==> config.mk <==
export PLATFORM = ihp-sg13g2
export DESIGN_NAME = chain_toggle_sched
export DESIGN_NICKNAME = d
export VERILOG_FILES = /design/src/rtl/chain_sched_pkg.sv /design/src/rtl/chain_sync2.sv /design/src/rtl/chain_toggle_sched.sv
export SDC_FILE = /design/constraint.sdc
export NUM_CORES = 1
export LEC_CHECK = 0
export BUFFER_PORTS_ARGS = -buffer_cell sg13g2_buf_4
export CAP_MARGIN = 10
export CORE_ASPECT_RATIO = 0.8
export CORE_MARGIN = 25
export CORE_UTILIZATION = 33
export CTS_BUF_LIST = sg13g2_buf_8
export DETAILED_ROUTE_END_ITERATION = 8
export PLACE_DENSITY = 0.52
export SKIP_CTS_REPAIR_TIMING = 1
export SYNTH_ARGS = -nofsm -noshare
export SYNTH_HDL_FRONTEND = slang
export SYNTH_SLANG_ARGS = --single-unit
==> constraint.sdc <==
create_clock -name clk -period 3.09 [get_ports clk]
set_input_delay 0.4635 -clock clk [delete_from_list [all_inputs] [get_ports clk]]
set_output_delay 0.4635 -clock clk [all_outputs]
set_load 0.03 [all_outputs]
==> src/rtl/chain_sched_pkg.sv <==
// Shared types and default widths for the delay-chain toggle scheduler.
package chain_sched_pkg;

  localparam int CNT_W_DEF = 16;
  localparam int LAT_W_DEF = 24;
  localparam int HB_W_DEF  = 20;

  // lat_min holds all-ones until the first edge of a run comes back
  localparam logic [LAT_W_DEF-1:0] LAT_INIT_MIN = '1;

  typedef enum logic [2:0] {
    S_IDLE,
    S_LAUNCH,
    S_WAIT,
    S_GAP,
    S_DONE
  } state_t;

endpackage

==> src/rtl/chain_sync2.sv <==
// Two-flop synchroniser bringing the asynchronous chain output into the clk domain.
module chain_sync2 (
  input  logic clk,
  input  logic rst_n,
  input  logic d,
  output logic q
);

  logic meta;

  always_ff @(posedge clk or negedge rst_n) begin
    if (!rst_n) begin
      meta <= 1'b0;
      q    <= 1'b0;
    end else begin
      meta <= d;
      q    <= meta;
    end
  end

endmodule

==> src/rtl/chain_toggle_sched.sv <==
// Launches a programmed number of edges into the delay chain and measures each round trip.
// Optional heartbeat pulse while busy is built when CHAIN_SCHED_HEARTBEAT_EN is defined.
module chain_toggle_sched
  import chain_sched_pkg::*;
#(
  parameter int CNT_W = CNT_W_DEF,
  parameter int LAT_W = LAT_W_DEF,
  parameter int HB_W  = HB_W_DEF
) (
  input  logic             clk,
  input  logic             rst_n,
  input  logic             start,
  input  logic             abort,
  input  logic [CNT_W-1:0] num_toggles,
  input  logic [CNT_W-1:0] period,
  input  logic [LAT_W-1:0] timeout,
  input  logic             chain_out,
  output logic             chain_in,
  output logic             busy,
  output logic             done,
  output logic             err_timeout,
  output logic             aborted,
  output logic [CNT_W-1:0] toggle_cnt,
  output logic [LAT_W-1:0] lat_last,
  output logic [LAT_W-1:0] lat_max,
  output logic [LAT_W-1:0] lat_min,
  output logic             heartbeat
);

  localparam logic [LAT_W-1:0] LAT_MIN_RST = {LAT_W{LAT_INIT_MIN[0]}};

  state_t           state, state_nxt;
  logic             sync_out;
  logic [CNT_W-1:0] n_tog_q, period_q, per_ctr, per_inc;
  logic [LAT_W-1:0] timeout_q, lat_ctr, lat_inc;
  logic             accept, launch, match, match_upd, to_hit, abort_hit;

  chain_sync2 u_sync (
    .clk   (clk),
    .rst_n (rst_n),
    .d     (chain_out),
    .q     (sync_out)
  );

  assign busy    = (state == S_LAUNCH) || (state == S_WAIT) || (state == S_GAP);
  assign done    = (state == S_DONE);
  assign match   = (sync_out == chain_in);
  assign lat_inc = (lat_ctr == '1) ? lat_ctr : lat_ctr + 1'b1;
  assign per_inc = (per_ctr == '1) ? per_ctr : per_ctr + 1'b1;

  always_comb begin
    state_nxt = state;
    accept    = 1'b0;
    launch    = 1'b0;
    match_upd = 1'b0;
    to_hit    = 1'b0;
    abort_hit = 1'b0;
    unique case (state)
      S_IDLE: begin
        if (start) begin
          accept    = 1'b1;
          state_nxt = (num_toggles == '0) ? S_DONE : S_LAUNCH;
        end
      end
      S_LAUNCH: begin
        launch    = 1'b1;
        state_nxt = S_WAIT;
      end
      S_WAIT: begin
        // a returning edge beats a timeout landing in the same cycle
        if (match) begin
          match_upd = 1'b1;
          if (toggle_cnt == n_tog_q)   state_nxt = S_DONE;
          else if (per_inc >= period_q) state_nxt = S_LAUNCH;
          else                          state_nxt = S_GAP;
        end else if (lat_ctr == timeout_q) begin
          to_hit    = 1'b1;
          state_nxt = S_DONE;
        end
      end
      S_GAP: begin
        if (per_inc >= period_q) state_nxt = S_LAUNCH;
      end
      S_DONE:  state_nxt = S_IDLE;
      default: state_nxt = S_IDLE;
    endcase
    if (abort && busy) begin
      abort_hit = 1'b1;
      launch    = 1'b0;
      match_upd = 1'b0;
      to_hit    = 1'b0;
      state_nxt = S_DONE;
    end
  end

  always_ff @(posedge clk or negedge rst_n) begin
    if (!rst_n) begin
      state       <= S_IDLE;
      chain_in    <= 1'b0;
      n_tog_q     <= '0;
      period_q    <= '0;
      timeout_q   <= '0;
      per_ctr     <= '0;
      lat_ctr     <= '0;
      toggle_cnt  <= '0;
      lat_last    <= '0;
      lat_max     <= '0;
      lat_min     <= LAT_MIN_RST;
      err_timeout <= 1'b0;
      aborted     <= 1'b0;
    end else begin
      state <= state_nxt;
      if (accept) begin
        n_tog_q     <= num_toggles;
        period_q    <= period;
        timeout_q   <= timeout;
        toggle_cnt  <= '0;
        lat_last    <= '0;
        lat_max     <= '0;
        lat_min     <= LAT_MIN_RST;
        err_timeout <= 1'b0;
        aborted     <= 1'b0;
      end
      if (launch) begin
        chain_in   <= ~chain_in;
        toggle_cnt <= toggle_cnt + 1'b1;
        lat_ctr    <= LAT_W'(1);
        per_ctr    <= CNT_W'(1);
      end
      if (state == S_WAIT) begin
        lat_ctr <= lat_inc;
        per_ctr <= per_inc;
      end
      if (state == S_GAP) per_ctr <= per_inc;
      if (match_upd) begin
        lat_last <= lat_ctr;
        if (lat_ctr > lat_max) lat_max <= lat_ctr;
        if (lat_ctr < lat_min) lat_min <= lat_ctr;
      end
      if (to_hit)    err_timeout <= 1'b1;
      if (abort_hit) aborted     <= 1'b1;
    end
  end

`ifdef CHAIN_SCHED_HEARTBEAT_EN
  logic [HB_W-1:0] hb_ctr;

  always_ff @(posedge clk or negedge rst_n) begin
    if (!rst_n)      hb_ctr <= '0;
    else if (accept) hb_ctr <= '0;
    else             hb_ctr <= hb_ctr + 1'b1;
  end

  assign heartbeat = busy && (hb_ctr == '1);
`else
  if (HB_W < 1) begin : g_hb_w_invalid
  end

  assign heartbeat = 1'b0;
`endif

endmodule
==> results_tabular.tex, run 1 <==
\begin{tabular}{lr}
\hline
Metric & Value \\
\hline
\multicolumn{2}{l}{\textbf{Critical path}} \\
Crit Path Class & reg2reg \\
Endpoint required time on the critical path & 3280 ps \\
Cell-by-cell listing of the critical path & buf\_1, a221oi\_1, a221oi\_1, a21o\_1, nand4\_1, nand4\_1, o21ai\_1, nand2\_1, buf\_1, buf\_1, mux2\_1 \\
Max incr delay on CP & 320 ps \\
Crit path DAT & 2480 ps \\
Critical path launch point type & flip-flop \\
Crit path launch & lat\_ctr[3]\$\_DFFE\_PN0P\_ \\
Top delay family on crit path & buffers and inverters \\
Critical Path Sink Type & flip-flop \\
Master of the slowest instance on the critical path & buf\_1 \\
Most used cell, CP & buf\_1 \\
Highest net fanout along the worst path & 8 \\
CP Buf/Inv Count & 3 \\
Reg-to-reg critical path startpoint & lat\_ctr[3]\$\_DFFE\_PN0P\_ \\
\multicolumn{2}{l}{\textbf{CTS}} \\
Clock slew at the register clock pins of the worst setup and hold paths & 30 ps \\
TritonCTS Sinks & 192 \\
Root buffer cell & buf\_8 \\
Clock tree from TritonCTS & done \\
Clock latency on the worst-skew pair & 310 ps \\
Number of buffers inserted during clock tree synthesis & 49 \\
Maximum level of the CTS H-tree & 5 \\
CTS max path bufs & 3 \\
\multicolumn{2}{l}{\textbf{Yosys}} \\
Area of the mapped netlist & 20,200 sq um \\
Register bit total from synthesis & 192 \\
Post-synthesis cell type count & 38 \\
Mean instance size in the synthesized netlist & 16.7 sq um \\
Library cell with the largest summed area after synthesis & dfrbpq\_1 \\
Fraction of synthesized cell area taken by the top area cell type & 0.465 \\
Share of synthesized area occupied by flip-flops and latches & 0.465 \\
Synth Net Count & 1,271 \\
Leading cell types by total area after synthesis & dfrbpq\_1 46\%, mux2\_1 9.4\%, xnor2\_1 5.0\%, o21ai\_1 4.6\%, nand2\_1 3.5\% \\
Number of cells produced by synthesis & 1,210 \\
Synthesis warning total & 1 \\
\multicolumn{2}{l}{\textbf{STA}} \\
Total negative slack & 0 ps \\
Final hold viol count & 0 \\
Final critical-path share of the clock period & 0.740 \\
Worst Hold Slack & 191 ps \\
Transition time at the pin with the least slew margin & 506 ps \\
RSZ-0062 raised after global routing & false \\
Normalized max-slew margin & 0.798 \\
Setup violation total in the final timing report & 0 \\
Max-fanout violation count & 1 \\
Worst clock skew on the final layout & 7.78 ps \\
Achievable frequency & 437 MHz \\
Final count of pins violating max slew & 0 \\
Minimum clock period after layout & 2290 ps \\
\multicolumn{2}{l}{\textbf{Final layout}} \\
Multi-input logic area & 9160 sq um \\
Layout overhead on the synthesized area & 14.3\% \\
Most common cell after layout, fill and taps aside & dfrbpq\_1 \\
Fraction of layout instances using a drive strength above 1 & 0.158 \\
Number of filler cells placed in the layout & 3,824 \\
Antenna diode instance count & 0 \\
Top library cells by usage in the layout, fill and taps aside & 192 x dfrbpq\_1, 153 x buf\_4, 105 x mux2\_1, 104 x buf\_1, 103 x o21ai\_1 \\
Number of nets in the layout & 1,475 \\
Layout Cells excl Fill & 1,412 \\
Seq. cell area & 9410 sq um \\
\multicolumn{2}{l}{\textbf{Route}} \\
Overall via count from detail\_route & 8,868 \\
Number of DRC violations after detailed routing & 0 \\
Drt initial violations & 411 \\
Wire length on Metal3 & 23.7 mm \\
Wl on Metal2 & 22.0 mm \\
Average vias per placed instance & 6.28 \\
Wire length per cell & 32.8 microns \\
Number of optimization iterations in the first detailed-route pass & 4 \\
Metal4 WL & 614 microns \\
Total wire length & 46.3 mm \\
Post-detailed-route count of antenna-violating nets & 0 \\
\multicolumn{2}{l}{\textbf{GRT}} \\
Largest net degree at the start of global routing & 17 \\
Global Route Usage Sum & 0.0691 \\
Initial antenna violation count & 0 \\
Global-route wire length before repair & 70.6 mm \\
Total global routing overflow & 0 \\
Number of global-route vias before repair & 9,635 \\
\multicolumn{2}{l}{\textbf{Floorplanning}} \\
Well Taps & 0 \\
Die height & 272 microns \\
Number of placed I/O pins & 155 \\
Number of rows in the core area & 58 \\
Core box area & 60,500 sq um \\
Starting Density & 0.335 \\
Die Width & 327 microns \\
Total Die Area & 88,800 sq um \\
\multicolumn{2}{l}{\textbf{Placement}} \\
Number of placed instances, taps included & 1,363 \\
Estimated wirelength of the detail-placed design & 37.0 mm \\
Buffers added on ports & 153 \\
Routability cong. & 0.523 \\
\multicolumn{2}{l}{\textbf{Power}} \\
Power density normalized to cell area & 388 nW/um\^{}2 \\
Maximum ir drop on the vdd rail & 4.23 mV \\
Leakage power of the design & 2460 nW \\
\multicolumn{2}{l}{\textbf{Job}} \\
Max-cap check violation count & 0 \\
\multicolumn{2}{l}{\textbf{Outcome}} \\
Violated checks & fanout limit \\
Run status & finished with violations \\
\multicolumn{2}{l}{\textbf{Hold path}} \\
Hold Crit Start & u\_sync.meta\$\_DFF\_PN0\_ \\
Hold Path Class & reg2reg \\
\hline
\end{tabular}
-- final timing paths --
kind                                              end  slack, ps  cells past startpoint
min reg2reg                        u_sync.q$_DFF_PN0_        190                      0
max                              lat_min[7]$_DFF_PN1_        800                     11
min in group asynchronous  toggle_cnt[15]$_DFFE_PN0P_        380                      1
min                                u_sync.q$_DFF_PN0_        190                      0
max in group asynchronous        lat_min[9]$_DFF_PN1_       1840                      5
max reg2reg                      lat_min[7]$_DFF_PN1_        800                     11
-- cells by family after synthesis --
group,synth area share
AO/OA/AOI/OAI,0.0973
XOR/XNOR,0.0653
buffers and inverters,0.0827
flip-flops,0.465
multiplexers,0.0941
other,0.000359
AND/OR/NAND/NOR,0.196
-- state kept, by name, indices dropped and copies added, names as in the netlist, 3 cells and up --
name	count
lat_ctr	24
state	3
n_tog_q	16
lat_max	24
timeout_q	24
lat_last	24
lat_min	24
per_ctr	16
toggle_cnt	16
period_q	16
-- metrics by stage --
stage / utilization / total power, mW / setup slack, ps / cell area [sq um]
6_report: 0.383 / 8.98 / 802 / 23100
3_5_place_dp: 0.363 / 7.17 / 791 / 22000
4_1_cts: 0.383 / 9.08 / 777 / 23100
5_1_grt: 0.383 / 9.47 / 561 / 23100
2_1_floorplan: - / 6.36 / 1360 / 20200
3_3_place_gp: 0.363 / 7.15 / 815 / 22000
-- area by class of cell --
type / count / share of cell area
clock buffers: 49 / 0.0499
flip-flops and latches: 192 / 0.406
inverters: 78 / 0.0185
multi-input cells: 833 / 0.396
tie cells: 1 / 0.000314
repair buffers: 259 / 0.129
-- per-layer routing --
layer   vias to the layer above  share of wire  track usage
Metal5                        -              0            0
Metal4                        0          0.013     0.000145
Metal3                      108           0.51        0.129
Metal2                     4111           0.47        0.149
Metal1                     4649              -            -
-- synthesized netlist by cell type, drive strengths merged --
| cell type | instances |
|---|---|
| or2 | 1 |
| a221oi | 16 |
| o21ai | 103 |
| a21o | 14 |
| xnor2 | 70 |
| or4 | 4 |
| and3 | 9 |
| nor4 | 25 |
| nand2b | 26 |
| buf | 106 |
| and2 | 66 |
| tielo | 1 |
| nand3 | 28 |
| inv | 78 |
| a22oi | 14 |
| a21oi | 51 |
| nand2 | 99 |
| nor2 | 84 |
| mux2 | 105 |
| nand3b | 1 |
| and4 | 5 |
| dfrbpq | 192 |
| xor2 | 21 |
| nand4 | 33 |
| nor2b | 20 |
| or3 | 10 |
| nor3 | 28 |
-- power by group --
part / internal (mW) / switching (mW)
clock network: 1.16 / 0.727
registers: 4.28 / 0.460
logic: 1.13 / 1.22
total: 6.57 / 2.41
No activity file was read; power rests on OpenSTA's default activity.
==> run 2, diff against run 1 <==
- PLACE_DENSITY: 0.52 -> 0.54
- clock period: 3.09 -> 1.9 ns (I/O delays scaled with it)
==> run 2 against run 1 <==
Against the previous run:
- count of clock-buffer cells in the layout unchanged
- combinational power increased by 72%
- the flow still finishes with violations (fanout limit)
- via count increased by 2.6%
- first-iteration DRC count increased by 24%
- die area unchanged
- routed wire length increased by 1.6%
- critical path depth unchanged
- sequential share of layout area decreased by 1.3 points
- critical path type unchanged
- total power increased by 65%
- utilization increased by 1.2 points
- flip-flop and latch count unchanged
==> results_tabular.tex, run 2 (same netlist as run 1, synthesis figures left out) <==
\begin{tabular}{lr}
\hline
Metric & Value \\
\hline
\multicolumn{2}{l}{\textbf{GRT}} \\
GRT Max-Usage Layer & Metal2 \\
Initial antenna violation count & 0 \\
GRT Metal4 Usage & 0.00159 \\
Global-route wire length before repair & 72.5 mm \\
Total global routing overflow & 0 \\
Global Route Usage Sum & 0.0705 \\
Metal3 Resource Use GR & 0.125 \\
Number of global-route vias before repair & 9,988 \\
Largest net degree at the start of global routing & 17 \\
Global routing usage on Metal2 & 0.159 \\
\multicolumn{2}{l}{\textbf{Route}} \\
Wire length on Metal3 & 23.0 mm \\
Overall via count from detail\_route & 9,098 \\
Post-detailed-route count of antenna-violating nets & 0 \\
Metal4 WL & 701 microns \\
Average vias per placed instance & 6.12 \\
Wire length per cell & 31.6 microns \\
Wl on Metal2 & 23.3 mm \\
Number of DRC violations after detailed routing & 0 \\
Drt initial violations & 509 \\
Total wire length & 47.0 mm \\
Number of optimization iterations in the first detailed-route pass & 4 \\
\multicolumn{2}{l}{\textbf{STA}} \\
Post-layout worst setup margin & 127 ps \\
Minimum clock period after layout & 1770 ps \\
Normalized max-slew margin & 0.872 \\
Setup violation total in the final timing report & 0 \\
Final count of pins violating max slew & 0 \\
Total negative slack & 0 ps \\
Achievable frequency & 564 MHz \\
Worst clock skew on the final layout & 6.59 ps \\
Final critical-path share of the clock period & 0.933 \\
Max-fanout violation count & 1 \\
Final hold viol count & 0 \\
Transition time at the pin with the least slew margin & 322 ps \\
\multicolumn{2}{l}{\textbf{Floorplanning}} \\
Well Taps & 0 \\
Starting Density & 0.335 \\
Number of rows in the core area & 58 \\
Core box area & 60,500 sq um \\
Number of placed I/O pins & 155 \\
Die height & 272 microns \\
Total Die Area & 88,800 sq um \\
Die Width & 327 microns \\
\multicolumn{2}{l}{\textbf{CTS}} \\
Clock latency on the worst-skew pair & 310 ps \\
TritonCTS Sinks & 192 \\
Root buffer cell & buf\_8 \\
Clock tree from TritonCTS & done \\
Clock slew at the register clock pins of the worst setup and hold paths & 30 ps \\
Number of buffers inserted during clock tree synthesis & 49 \\
Maximum level of the CTS H-tree & 5 \\
CTS max path bufs & 3 \\
\multicolumn{2}{l}{\textbf{Final layout}} \\
Antenna diode instance count & 0 \\
Most common cell after layout, fill and taps aside & dfrbpq\_1 \\
Multi-input logic area & 9180 sq um \\
Number of filler cells placed in the layout & 3,767 \\
Top library cells by usage in the layout, fill and taps aside & 192 x dfrbpq\_1, 158 x buf\_4, 146 x buf\_1, 105 x mux2\_1, 103 x o21ai\_1 \\
Layout overhead on the synthesized area & 18.0\% \\
Fraction of layout instances using a drive strength above 1 & 0.174 \\
Number of nets in the layout & 1,549 \\
Seq. cell area & 9410 sq um \\
\multicolumn{2}{l}{\textbf{Power}} \\
Maximum ir drop on the vdd rail & 9.37 mV \\
Leakage power of the design & 2430 nW \\
Power density normalized to cell area & 619 nW/um\^{}2 \\
\multicolumn{2}{l}{\textbf{Placement}} \\
Routability cong. & 0.522 \\
Buffers added on ports & 153 \\
Setup WS pre-CTS & 39.9 ps \\
Estimated wirelength of the detail-placed design & 37.8 mm \\
\multicolumn{2}{l}{\textbf{Critical path}} \\
Crit path launch & lat\_ctr[19]\$\_DFFE\_PN0P\_ \\
Cells on worst reg2reg path & 11 \\
Critical path launch point type & flip-flop \\
R2r setup slk & 130 ps \\
Crit path DAT & 1970 ps \\
Critical Path Sink Type & flip-flop \\
Endpoint of the worst setup timing path & lat\_min[14]\$\_DFF\_PN1\_ \\
Worst R2R End & lat\_min[14]\$\_DFF\_PN1\_ \\
Reg-to-reg critical path startpoint & lat\_ctr[19]\$\_DFFE\_PN0P\_ \\
Endpoint required time on the critical path & 2090 ps \\
Highest net fanout along the worst path & 8 \\
Crit Path Class & reg2reg \\
\multicolumn{2}{l}{\textbf{Hold path}} \\
Hold Path Class & in2reg \\
\multicolumn{2}{l}{\textbf{Outcome}} \\
Run status & finished with violations \\
Violated checks & fanout limit \\
\multicolumn{2}{l}{\textbf{Job}} \\
Max-cap check violation count & 0 \\
\hline
\end{tabular}
run 2: worst min path at each step:
stage	from	endpoint	slack (ps)	cells after the start
floorplan	u_sync.meta$_DFF_PN0_	u_sync.q$_DFF_PN0_	180	0
global placement	u_sync.meta$_DFF_PN0_	u_sync.q$_DFF_PN0_	180	0
detailed placement	u_sync.meta$_DFF_PN0_	u_sync.q$_DFF_PN0_	180	0
CTS	chain_out	u_sync.meta$_DFF_PN0_	10	1
global route	chain_out	u_sync.meta$_DFF_PN0_	20	1
finish	chain_out	u_sync.meta$_DFF_PN0_	60	1
run 2: area by class of cell:
type / instances / share of cell area
Sequential cell: 192 / 0.394
Multi-Input combinational cell: 833 / 0.384
Clock buffer: 49 / 0.0484
Inverter: 78 / 0.0179
Tie cell: 1 / 0.000304
Timing Repair Buffer: 333 / 0.156
run 2: power breakdown:
group | internal (mW) | switching (mW)
registers | 6.96 | 0.693
clock network | 1.89 | 1.22
logic | 1.99 | 2.06
total | 10.8 | 3.97
run 2: metal layers:
| layer | up-vias | share of wire |
|---|---|---|
| Metal1 | 4800 | - |
| Metal2 | 4158 | 0.50 |
| Metal3 | 140 | 0.49 |
| Metal4 | 0 | 0.015 |
| Metal5 | - | 0 |
run 2: metrics by stage:
step	util	power (mW)	instances	cell area (sq um)	hold slack [ps]
after floorplan	-	10.3	1210	20200	184
after global routing	0.395	15.6	1486	23900	16.5
after detailed placement	0.375	11.8	1433	22700	184
after CTS	0.394	14.9	1482	23800	13.1
final	0.395	14.8	1486	23900	63.8
after global placement	0.375	11.8	1433	22700	184
run 2: critical path: stages (launching register included):
cell	delay (ps)
dfrbpq_1	300
inv_1	210
a21oi_1	130
o21ai_1	120
a21oi_1	80
o21ai_1	130
nand2b_1	130
nor2_1	100
nand2_1	80
buf_4	120
buf_2	110
mux2_1	140
